===== config.mk =====
export PLATFORM = ihp-sg13g2
export DESIGN_NAME = wb_port_arbiter_flat
export DESIGN_NICKNAME = d
export VERILOG_FILES = /design/src/rtl/wb_port_arbiter_pkg.sv /design/src/rtl/wb_port_arbiter_if.sv /design/src/rtl/wb_pend_fifo.sv /design/src/rtl/wb_port_arbiter.sv /design/src/flat_wrapper.sv
export SDC_FILE = /design/constraint.sdc
export NUM_CORES = 1
export LEC_CHECK = 0
export BUFFER_PORTS_ARGS = -buffer_cell sg13g2_buf_2
export CAP_MARGIN = 40
export CORE_ASPECT_RATIO = 0.8
export CORE_UTILIZATION = 50
export DETAILED_ROUTE_END_ITERATION = 10
export PLACE_DENSITY = 0.86
export SLEW_MARGIN = 20
export SYNTH_ARGS = -nofsm -noshare
export SYNTH_HDL_FRONTEND = slang
export SYNTH_SLANG_ARGS = --single-unit

===== constraint.sdc =====
create_clock -name clk -period 1.2 [get_ports clk]
set_clock_uncertainty 0.15 [all_clocks]
set_input_delay 0.12 -clock clk [delete_from_list [all_inputs] [get_ports clk]]
set_output_delay 0.12 -clock clk [all_outputs]
set_load 0.05 [all_outputs]

===== src/rtl/wb_port_arbiter_pkg.sv =====
// wb_port_arbiter_pkg: shared widths, FSM encoding and pending-entry layout
// for the register-file write-port arbiter.
package wb_port_arbiter_pkg;
    localparam int WORD_LEN          = 32;
    localparam int REG_FILE_ADDR_LEN = 4;

    typedef enum logic [1:0] {
        ARB_EMPTY = 2'd0,
        ARB_HOLD  = 2'd1,
        ARB_FORCE = 2'd2
    } arb_state_t;

    // kill=1 means a younger WB write already targeted this dest
    typedef struct packed {
        logic                         kill;
        logic [REG_FILE_ADDR_LEN-1:0] dest;
        logic [WORD_LEN-1:0]          data;
    } pend_entry_t;
endpackage


===== src/rtl/wb_port_arbiter_if.sv =====
// wb_port_arbiter_if: bundles the WB-stage, MCU and register-file write-port
// signals around the arbiter.
//   master: drives wb_*/mc_valid/mc_dest/mc_data, observes the rest
//   slave : the arbiter side (mc_ready, pipe_stall, rf_*, pend_count out)
interface wb_port_arbiter_if #(
    parameter int FIFO_DEPTH = 2
);
    import wb_port_arbiter_pkg::*;
    localparam int CW = $clog2(FIFO_DEPTH) + 1;

    logic                         wb_we;
    logic [REG_FILE_ADDR_LEN-1:0] wb_dest;
    logic [WORD_LEN-1:0]          wb_data;
    logic                         mc_valid;
    logic [REG_FILE_ADDR_LEN-1:0] mc_dest;
    logic [WORD_LEN-1:0]          mc_data;
    logic                         mc_ready;
    logic                         pipe_stall;
    logic                         rf_we;
    logic [REG_FILE_ADDR_LEN-1:0] rf_dest;
    logic [WORD_LEN-1:0]          rf_data;
    logic [CW-1:0]                pend_count;

    modport master (
        output wb_we, wb_dest, wb_data, mc_valid, mc_dest, mc_data,
        input  mc_ready, pipe_stall, rf_we, rf_dest, rf_data, pend_count
    );
    modport slave (
        input  wb_we, wb_dest, wb_data, mc_valid, mc_dest, mc_data,
        output mc_ready, pipe_stall, rf_we, rf_dest, rf_data, pend_count
    );
endinterface


===== src/rtl/wb_pend_fifo.sv =====
// wb_pend_fifo: pending-MCU-result FIFO of {kill, dest, data}.
//   clk, rst (async, active-low)
//   i_push/i_push_entry : write an entry at the tail
//   i_pop               : drop the head
//   i_kill_en/i_kill_dest: set the kill bit of every entry whose dest matches
//   o_head, o_count     : head entry and occupancy
module wb_pend_fifo
    import wb_port_arbiter_pkg::*;
#(
    parameter int DEPTH = 2
) (
    input  logic                         clk,
    input  logic                         rst,
    input  logic                         i_push,
    input  pend_entry_t                  i_push_entry,
    input  logic                         i_pop,
    input  logic                         i_kill_en,
    input  logic [REG_FILE_ADDR_LEN-1:0] i_kill_dest,
    output pend_entry_t                  o_head,
    output logic [$clog2(DEPTH):0]       o_count
);
    localparam int PW = $clog2(DEPTH);
    localparam int CW = PW + 1;

    pend_entry_t   r_mem [DEPTH];
    logic [PW-1:0] r_wr;
    logic [PW-1:0] r_rd;
    logic [CW-1:0] r_count;

    always_ff @(posedge clk or negedge rst) begin
        if (!rst) begin
            r_wr    <= '0;
            r_rd    <= '0;
            r_count <= '0;
            for (int i = 0; i < DEPTH; i++) r_mem[i] <= '0;
        end else begin
            // Marking empty slots is harmless: a push overwrites the kill bit.
            for (int i = 0; i < DEPTH; i++) begin
                if (i_kill_en && r_mem[i].dest == i_kill_dest) r_mem[i].kill <= 1'b1;
                if (i_push && r_wr == PW'(i)) r_mem[i] <= i_push_entry;
            end
            if (i_push) r_wr <= r_wr + 1'b1;
            if (i_pop) r_rd <= r_rd + 1'b1;
            r_count <= r_count + CW'(i_push) - CW'(i_pop);
        end
    end

    assign o_head  = r_mem[r_rd];
    assign o_count = r_count;
endmodule


===== src/rtl/wb_port_arbiter.sv =====
// wb_port_arbiter: shares the register-file write port between the WB stage
// and a multi-cycle unit; WB always wins, MCU results wait in a FIFO.
//   clk, rst (async, active-low)
//   bus (slave): wb_* / mc_* requests in; mc_ready, pipe_stall, rf_*,
//                pend_count out
module wb_port_arbiter
    import wb_port_arbiter_pkg::*;
#(
    parameter int FIFO_DEPTH = 2,
    parameter int MAX_WAIT   = 8
) (
    input logic              clk,
    input logic              rst,
    wb_port_arbiter_if.slave bus
);
    localparam int CW = $clog2(FIFO_DEPTH) + 1;
    localparam int WW = $clog2(MAX_WAIT);

    logic [CW-1:0]                w_count;
    logic [CW-1:0]                w_count_next;
    pend_entry_t                  w_head;
    pend_entry_t                  w_push_entry;
    logic                         w_empty;
    logic                         w_pop;
    logic                         w_bypass;
    logic                         w_push;
    logic                         w_at_max;
    logic [WW-1:0]                r_wait;
    arb_state_t                   r_state;
    arb_state_t                   w_state_next;
    logic                         r_we;
    logic [REG_FILE_ADDR_LEN-1:0] r_dest;
    logic [WORD_LEN-1:0]          r_data;

    assign w_empty      = w_count == '0;
    assign bus.mc_ready = w_count < CW'(FIFO_DEPTH);
    assign w_pop        = !bus.wb_we && !w_empty;
    assign w_bypass     = !bus.wb_we && w_empty && bus.mc_valid;
    assign w_push       = bus.mc_valid && bus.mc_ready && !w_bypass;
    assign w_count_next = w_count + CW'(w_push) - CW'(w_pop);
    assign w_at_max     = r_wait == WW'(MAX_WAIT - 1);
    // A same-cycle WB write to the same dest is younger, so the entry is dead on arrival
    assign w_push_entry = '{kill: bus.wb_we && bus.wb_dest == bus.mc_dest,
                            dest: bus.mc_dest, data: bus.mc_data};

    wb_pend_fifo #(.DEPTH(FIFO_DEPTH)) u_fifo (
        .clk         (clk),
        .rst         (rst),
        .i_push      (w_push),
        .i_push_entry(w_push_entry),
        .i_pop       (w_pop),
        .i_kill_en   (bus.wb_we),
        .i_kill_dest (bus.wb_dest),
        .o_head      (w_head),
        .o_count     (w_count)
    );

    always_ff @(posedge clk or negedge rst) begin
        if (!rst) begin
            r_we   <= 1'b0;
            r_dest <= '0;
            r_data <= '0;
        end else begin
            r_we   <= bus.wb_we || (w_pop && !w_head.kill) || w_bypass;
            r_dest <= bus.wb_we ? bus.wb_dest : w_empty ? bus.mc_dest : w_head.dest;
            r_data <= bus.wb_we ? bus.wb_data : w_empty ? bus.mc_data : w_head.data;
        end
    end

    always_ff @(posedge clk or negedge rst) begin
        if (!rst) r_wait <= '0;
        else      r_wait <= (w_empty || w_pop) ? '0 : w_at_max ? r_wait : r_wait + 1'b1;
    end

    always_ff @(posedge clk or negedge rst) begin
        if (!rst) r_state <= ARB_EMPTY;
        else      r_state <= w_state_next;
    end

    always_comb begin
        w_state_next = r_state;
        case (r_state)
            ARB_EMPTY: w_state_next = w_push ? ARB_HOLD : ARB_EMPTY;
            ARB_HOLD:  w_state_next = (w_count_next == '0) ? ARB_EMPTY :
                                      ((w_at_max && !w_pop) || w_count_next == CW'(FIFO_DEPTH)) ? ARB_FORCE : ARB_HOLD;
            ARB_FORCE: w_state_next = (w_pop && w_count_next < CW'(FIFO_DEPTH)) ?
                                      ((w_count_next == '0) ? ARB_EMPTY : ARB_HOLD) : ARB_FORCE;
            default:   w_state_next = ARB_EMPTY;
        endcase
    end

    always_comb begin
        bus.pipe_stall = r_state == ARB_FORCE;
    end

    assign bus.rf_we      = r_we;
    assign bus.rf_dest    = r_dest;
    assign bus.rf_data    = r_data;
    assign bus.pend_count = w_count;
endmodule

===== src/flat_wrapper.sv =====
// flat-port wrapper written by rule: the top's interface ports become plain ports
module wb_port_arbiter_flat import wb_port_arbiter_pkg::*;
#(
    parameter int FIFO_DEPTH = 2,
    parameter int MAX_WAIT   = 8
)
  (clk, rst, bus_wb_we, bus_wb_dest, bus_wb_data, bus_mc_valid, bus_mc_dest, bus_mc_data, bus_mc_ready, bus_pipe_stall, bus_rf_we, bus_rf_dest, bus_rf_data, bus_pend_count);
  wb_port_arbiter_if #(.FIFO_DEPTH(FIFO_DEPTH)) bus_i ();
  input logic clk;
  input logic rst;
  input wire logic [$bits(bus_i.wb_we)-1:0] bus_wb_we;
  input wire logic [$bits(bus_i.wb_dest)-1:0] bus_wb_dest;
  input wire logic [$bits(bus_i.wb_data)-1:0] bus_wb_data;
  input wire logic [$bits(bus_i.mc_valid)-1:0] bus_mc_valid;
  input wire logic [$bits(bus_i.mc_dest)-1:0] bus_mc_dest;
  input wire logic [$bits(bus_i.mc_data)-1:0] bus_mc_data;
  output wire logic [$bits(bus_i.mc_ready)-1:0] bus_mc_ready;
  output wire logic [$bits(bus_i.pipe_stall)-1:0] bus_pipe_stall;
  output wire logic [$bits(bus_i.rf_we)-1:0] bus_rf_we;
  output wire logic [$bits(bus_i.rf_dest)-1:0] bus_rf_dest;
  output wire logic [$bits(bus_i.rf_data)-1:0] bus_rf_data;
  output wire logic [$bits(bus_i.pend_count)-1:0] bus_pend_count;
  assign bus_i.wb_we = bus_wb_we;
  assign bus_i.wb_dest = bus_wb_dest;
  assign bus_i.wb_data = bus_wb_data;
  assign bus_i.mc_valid = bus_mc_valid;
  assign bus_i.mc_dest = bus_mc_dest;
  assign bus_i.mc_data = bus_mc_data;
  assign bus_mc_ready = bus_i.mc_ready;
  assign bus_pipe_stall = bus_i.pipe_stall;
  assign bus_rf_we = bus_i.rf_we;
  assign bus_rf_dest = bus_i.rf_dest;
  assign bus_rf_data = bus_i.rf_data;
  assign bus_pend_count = bus_i.pend_count;
  wb_port_arbiter #(.FIFO_DEPTH(FIFO_DEPTH), .MAX_WAIT(MAX_WAIT)) u_core (.clk(clk), .rst(rst), .bus(bus_i));
endmodule

# Yosys cells after proc, flatten, opt, wreduce, memory -nomap -nowiden
# Index checks and enable logic that the tools add are counted.
dict set report word_totals {
  regBits 120
  input_bits 76
  output_inout_bits 41
  wordCells 78
}
dict set report classes {
  n_addsub 5
  reduce_logical 27
  order_cmp 3
  n_mux 19
  n_eq_ne 8
  bitwise 2
}
# cell count
set op_table {}
lappend op_table {{2-to-1 mux 37 bit} 5}
lappend op_table {{2-to-1 mux 32 bit} 2}
lappend op_table {{logical AND 1 bit} 13}
lappend op_table {{equality test 4 bit} 3}
lappend op_table {{2-to-1 mux 4 bit} 2}
lappend op_table {{zero test 2 bit} 3}
lappend op_table {{2-to-1 mux 2 bit} 3}
lappend op_table {{2-to-1 mux 3 bit} 2}
lappend op_table {{one-hot mux 2 bit (3 select lines)} 1}
lappend op_table {{zero test 1 bit} 5}
lappend op_table {{equality test 2 bit (second input constant)} 2}
lappend op_table {{logical OR 1 bit} 4}
lappend op_table {{less-than comparator 2 bit (second input constant)} 2}
lappend op_table {{2-to-1 mux 1 bit} 4}
lappend op_table {{nonzero test 2 bit} 2}
lappend op_table {{adder 3 x 1 -> 3 bit (second input constant)} 1}
lappend op_table {{equality test 3 bit (second input constant)} 1}
lappend op_table {{adder 1 bit (second input constant)} 2}
lappend op_table {{adder 2 x 1 -> 2 bit} 1}
lappend op_table {{equality test 2 x 1 -> 1 bit (second input constant)} 1}
lappend op_table {{>= comparator 2 bit (second input constant)} 1}
lappend op_table {{inequality test 2 bit (second input constant)} 1}
lappend op_table {{inverter 1 -> 2 bit} 1}
lappend op_table {{subtractor 2 x 1 -> 2 bit} 1}
lappend op_table {{inverter 1 bit} 1}

# Logic depth before layout (Yosys ltp)
dict set report logic_depth {
  depth_word 12
  mapped_depth 7
  depth_no_buf 4
}

# Modules after synthesis
# A second synthesis with hierarchy kept.
dict set report unflattened {
  hier_cells 400
  area_unflattened_um2 10430.9
}
# mod area_per_inst_um2 seq_area_each_um2 cells_per_inst instances
set by_module_without_submodules {}
lappend by_module_without_submodules {wb_pend_fifo 6330.4 3821.1 227 1}
lappend by_module_without_submodules {wb_port_arbiter 4100.5 2057.5 173 1}

# Worst setup path before layout
# Ideal clock, no wire load.
dict set report synth_timing {
  kind {register to register}
  startpoint {reg u_core.u_fifo.r_count[1], in the netlist u_core.u_fifo.o_count[1]}
  endpoint {reg u_core.u_fifo.r_mem[46] in the netlist's numbering}
  required_time_ns 0.928
  synth_period_minus_slack_ns 1.329
  stages_incl_launch_ff 6
  setup_slack_ns -0.129
  setup_ns 0.122
  t_arrival_ns 1.057
  n_path_buf 2
  path_cell_list {dfrbpq_1 > buf_16 > nand2b_2 > nor3_2 > buf_8 > mux2_1}
}
dict set report synth_via {
  elab_chain_len 6
  elab_cells_between_ends 8
  classes_between {order compare: 1; reduce/logical: 7}
}
# element line_no
set synth_rtl {}
lappend synth_rtl {{start, declared} wb_pend_fifo.sv:28} ;# logic [CW-1:0] r_count;
lappend synth_rtl {{start signal, assigned} wb_pend_fifo.sv:44} ;# r_count <= r_count + CW'(i_push) - CW'(i_pop);
lappend synth_rtl {{zero test 2 bit} wb_port_arbiter.sv:35} ;# assign w_empty = w_count == '0;
lappend synth_rtl {{logical AND 1 bit (2 in a row)} wb_port_arbiter.sv:38} ;# assign w_bypass = !bus.wb_we && w_empty && bus.mc_valid;
lappend synth_rtl {{zero test 1 bit} wb_port_arbiter.sv:39} ;# assign w_push = bus.mc_valid && bus.mc_ready && !w_bypass;
lappend synth_rtl {{logical AND 1 bit (*)} wb_port_arbiter.sv:39}
lappend synth_rtl {{logical AND 1 bit (*)} wb_pend_fifo.sv:40} ;# if (i_push && r_wr == PW'(i)) r_mem[i] <= i_push_entry;
lappend synth_rtl {{end signal, assigned by index} wb_pend_fifo.sv:40}
lappend synth_rtl {{end, declared} wb_pend_fifo.sv:25} ;# pend_entry_t r_mem [DEPTH];
# Every way passes the cells marked *; elsewhere a longest branch is shown, timed or not.
# A chain may end at the register's enable or synchronous reset.

# Worst setup path in the final report
dict set report layout_timing {
  startpoint {reg u_core.u_fifo.r_rd}
  endpoint {reg u_core.r_data[20], in the netlist u_core.bus.rf_data[20]}
}
dict set report layout_via {
  elab_chain_len 6
}
# element line_no
set layout_rtl {}
lappend layout_rtl {{start, declared} wb_pend_fifo.sv:27} ;# logic [PW-1:0] r_rd;
lappend layout_rtl {{start signal, assigned} wb_pend_fifo.sv:43} ;# if (i_pop) r_rd <= r_rd + 1'b1;
lappend layout_rtl {{inverter 1 -> 2 bit (not written as such)} wb_pend_fifo.sv:48} ;# assign o_head = r_mem[r_rd];
lappend layout_rtl {{2-to-1 mux 37 bit (not written as such) (3 in a row)} wb_pend_fifo.sv:48}
lappend layout_rtl {{2-to-1 mux 32 bit (2 in a row)} wb_port_arbiter.sv:66} ;# r_data <= bus.wb_we ? bus.wb_data : w_empty ? bus.mc_data : w_head.data;
lappend layout_rtl {{end signal, assigned} wb_port_arbiter.sv:66}
lappend layout_rtl {{end, declared} wb_port_arbiter.sv:33} ;# logic [WORD_LEN-1:0] r_data;
# No other way between the ends. The select of a mux whose other input is x is not followed.

==> flow_metrics.env <==
export IMPL_status="finished with violations"
export IMPL_violations="max-fanout violations"
export IMPL_dr_pass1_iters=4
export IMPL_grt_pass1_wl_um=35800
export IMPL_syn_to_final_growth_pct=41.9
export IMPL_initial_core_util_pct=51.4
export IMPL_ys_seq_area_share_pct=57.3
export IMPL_synth_compound_area_share_pct=8.26
export IMPL_wl_metal2_um=13000
export IMPL_drv_slew=0
export IMPL_grt_usage_pct=9.90
export IMPL_leakagePower_nw=497
export IMPL_cts_tree="done"
export IMPL_worstPathMaxFanout=8
export IMPL_finalSetupTns_ps=0
export IMPL_timing_rr_start="u_core.u_fifo.r_rd$_DFFE_PN0P_"
export IMPL_holdPathStages=5
export IMPL_timing_hold_violations_final=0
export IMPL_hp_class="primary input to flop"
export IMPL_max_slew_margin_pct=90.4
export IMPL_powerDensity_nw_per_um2=1400
export IMPL_place_area_sq_um=11600
export IMPL_cts_buffer_depth=3
export IMPL_htreeDepth=5
export IMPL_cts_clk_slew_worst_paths_ps=20
export IMPL_worst_pin_slew_ps=240
export IMPL_vdd_drop_max_mv=14.1
export IMPL_cp_startpoint="u_core.u_fifo.r_rd$_DFFE_PN0P_"
export IMPL_dp_hpwl_um=14900
export IMPL_gp_congestion=0.538
export IMPL_synth_seq_cells=120
export IMPL_final_common_cell="buf_2"
export IMPL_metal4_length_um=1050
export IMPL_yosys_area_share_simple_pct=9.63
export IMPL_synth_xor_area_share_pct=1.56
export IMPL_fmax_mhz=847
export IMPL_die_area_sq_um=31800
export IMPL_drt_total_wl_um=23400
export IMPL_dpl_cell_count=644
export IMPL_syn_inst=483
export IMPL_path_class="flop to flop"
export IMPL_core_area_sq_um=19900
export IMPL_syn_num_nets=559
export IMPL_topRoutingLayerUsed="Metal4"
export IMPL_core_rowCount=33
export IMPL_post_route_period_util_pct=98.4
export IMPL_metal3_length_um=9300
export IMPL_layout_drive_gt1_share_pct=28.0
export IMPL_cts_sinks=120
export IMPL_routedWlPerCell_um=29.9
export IMPL_register_area_sq_um=5880
export IMPL_ios=117
export IMPL_netlist_top_cells_area="dfrbpq_1 (57%), mux2_1 (19%), o21ai_1 (4.0%), nor2b_1 (3.7%), a21oi_1 (3.6%)"
export IMPL_yosysWarnings=1
export IMPL_final_nets=850
export IMPL_fillers=757
export IMPL_worstRegToRegCells=6
export IMPL_first_global_vias=4959
export IMPL_port_buffers=116
export IMPL_fin_crit_ps=1180
export IMPL_final_cell_mix="buf_2 (141), dfrbpq_1 (117), mux2_1 (107), dlygate4sd3_1 (77), o21ai_1 (45)"
export IMPL_die_x_um=195
export IMPL_root_buffer="buf_8"
export IMPL_grt_max_degree=17
export IMPL_via_per_inst=6.06
export IMPL_hold_start="bus_mc_valid"
export IMPL_start_kind="flop"
export IMPL_setup_violations=0
export IMPL_critPathCaptureType="flop"
export IMPL_synth_cell_type_count=29
export IMPL_drv_fanout=1
export IMPL_synth_comb_area_leader="multiplexers"
export IMPL_chipHeight_um=163
export IMPL_cts_buffers=49
export IMPL_detail_route_antenna_nets=0
export IMPL_drc=0
export IMPL_yosys_area_top_type="dfrbpq_1"
export IMPL_avgSynthCellArea_sq_um=21.2
export IMPL_synth_top_area_share_pct=57.3
export IMPL_grt_antenna_before_repair=0
export IMPL_arrival_ps=1270
export IMPL_num_antenna_cells=0
export IMPL_syn_area_sq_um=10300
export IMPL_dr_first_iter_drc_count=383
export IMPL_grt_setup_unrepaired="yes"
export IMPL_drv_cap=0
export IMPL_final_cells=781
export IMPL_vias=4731
export IMPL_multi_input_area_sq_um=3950
export IMPL_overflow=0
export IMPL_finalInstanceArea_sq_um=14600
export IMPL_required_ps=1290
export IMPL_muxShareOfSynthArea_pct=18.9
export IMPL_clk_insertion_delay_late_ps=360
export IMPL_taps=0
-- cells by family after synthesis --
kind of cell / after synthesis
AOI/OAI and AO/OA: 92
buffers and inverters: 37
and+or+nand+nor: 116
muxes: 107
DFF: 120
xor gates and xnor gates: 11
-- metal layers --
layer,track usage [%],vias to the layer above
Metal5,0,-
Metal4,0.243,0
Metal3,13.9,144
Metal2,27.3,2224
Metal1,-,2363
-- state kept, by name, indices dropped and copies added, names as in the netlist --
register,count
u_core.r_state,2
u_core.u_fifo.r_mem,74
u_core.bus.rf_data,32
u_core.bus.rf_dest,4
u_core.u_fifo.r_rd,1
u_core.u_fifo.o_count,2
u_core.u_fifo.r_wr,1
u_core.bus.rf_we,1
u_core.r_wait,3
-- worst paths after layout --
path	to	slack [ps]
max	u_core.bus.rf_data[20]$_DFF_PN0_	20
min	u_core.u_fifo.r_mem[68]$_DFFE_PN0P_	20
max reg2reg	u_core.bus.rf_data[20]$_DFF_PN0_	20
min reg2reg	u_core.r_wait[0]$_DFFE_PN0P_	140
max in group asynchronous	u_core.bus.rf_data[14]$_DFF_PN0_	230
min in group asynchronous	u_core.u_fifo.r_mem[34]$_DFFE_PN0P_	340
-- critical path, cell delays in order (launching register included) --
cell	delay [ps]
dfrbpq_2	200
buf_8	90
buf_2	110
nor2b_1	110
a21oi_2	60
o21ai_1	180
mux2_1	160
-- area by class of cell --
cell class,instances,share of cell area [%]
timing repair buffer,273,21.6
multi-input combinational,326,27.1
inverter,4,0.162
sequential,120,40.4
clock buffer,50,10.4
clock inverter,8,0.299
-- timing repair --
action,in CTS,in global routing
endpoints found under the hold margin,116,0
pin swaps,0,3
gates resized for setup,3,20
setup buffers,0,2
setup endpoints to repair,2,23
hold buffers,77,0
-- synthesized netlist by cell type --
cell and number:
dfrbpq_1 120, mux2_1 107, o21ai_1 45, nand2_1 44, nor2b_1 42, a21oi_1 41, buf_2 13, buf_1 9
nor2_1 7, xor2_1 7, a22oi_1 5, buf_4 5, buf_8 5, nand3_1 5, inv_1 4, nand2b_1 4
xnor2_1 4, nor3_1 3, nor2_2 2, or2_1 2, a21o_1 1, and2_1 1, and3_1 1, buf_16 1
nand2b_2 1, nand4_1 1, nor2b_2 1, nor3_2 1, nor4_1 1
-- stage by stage --
stage / setup WS, ps / hold slack (ps) / power (mW) / utilization (%)
floorplan: -68.0 / 51.4 / 12.7 / -
global placement: 64.6 / 124 / 14.0 / 58.3
detailed placement: -9.68 / 135 / 14.2 / 58.3
CTS: 10.3 / 1.73 / 20.0 / 72.4
global route: -24.4 / 19.3 / 21.2 / 73.0
finish: 19.2 / 22.6 / 20.3 / 73.0
-- power breakdown --
part           switching [mW]  internal, mW  total [mW]
Combinational            3.16          2.87        6.03
Clock                    1.59          3.97        5.57
Sequential              0.667          8.05        8.72
Total                    5.42          14.9        20.3
No activity file was read; power rests on OpenSTA's default activity.
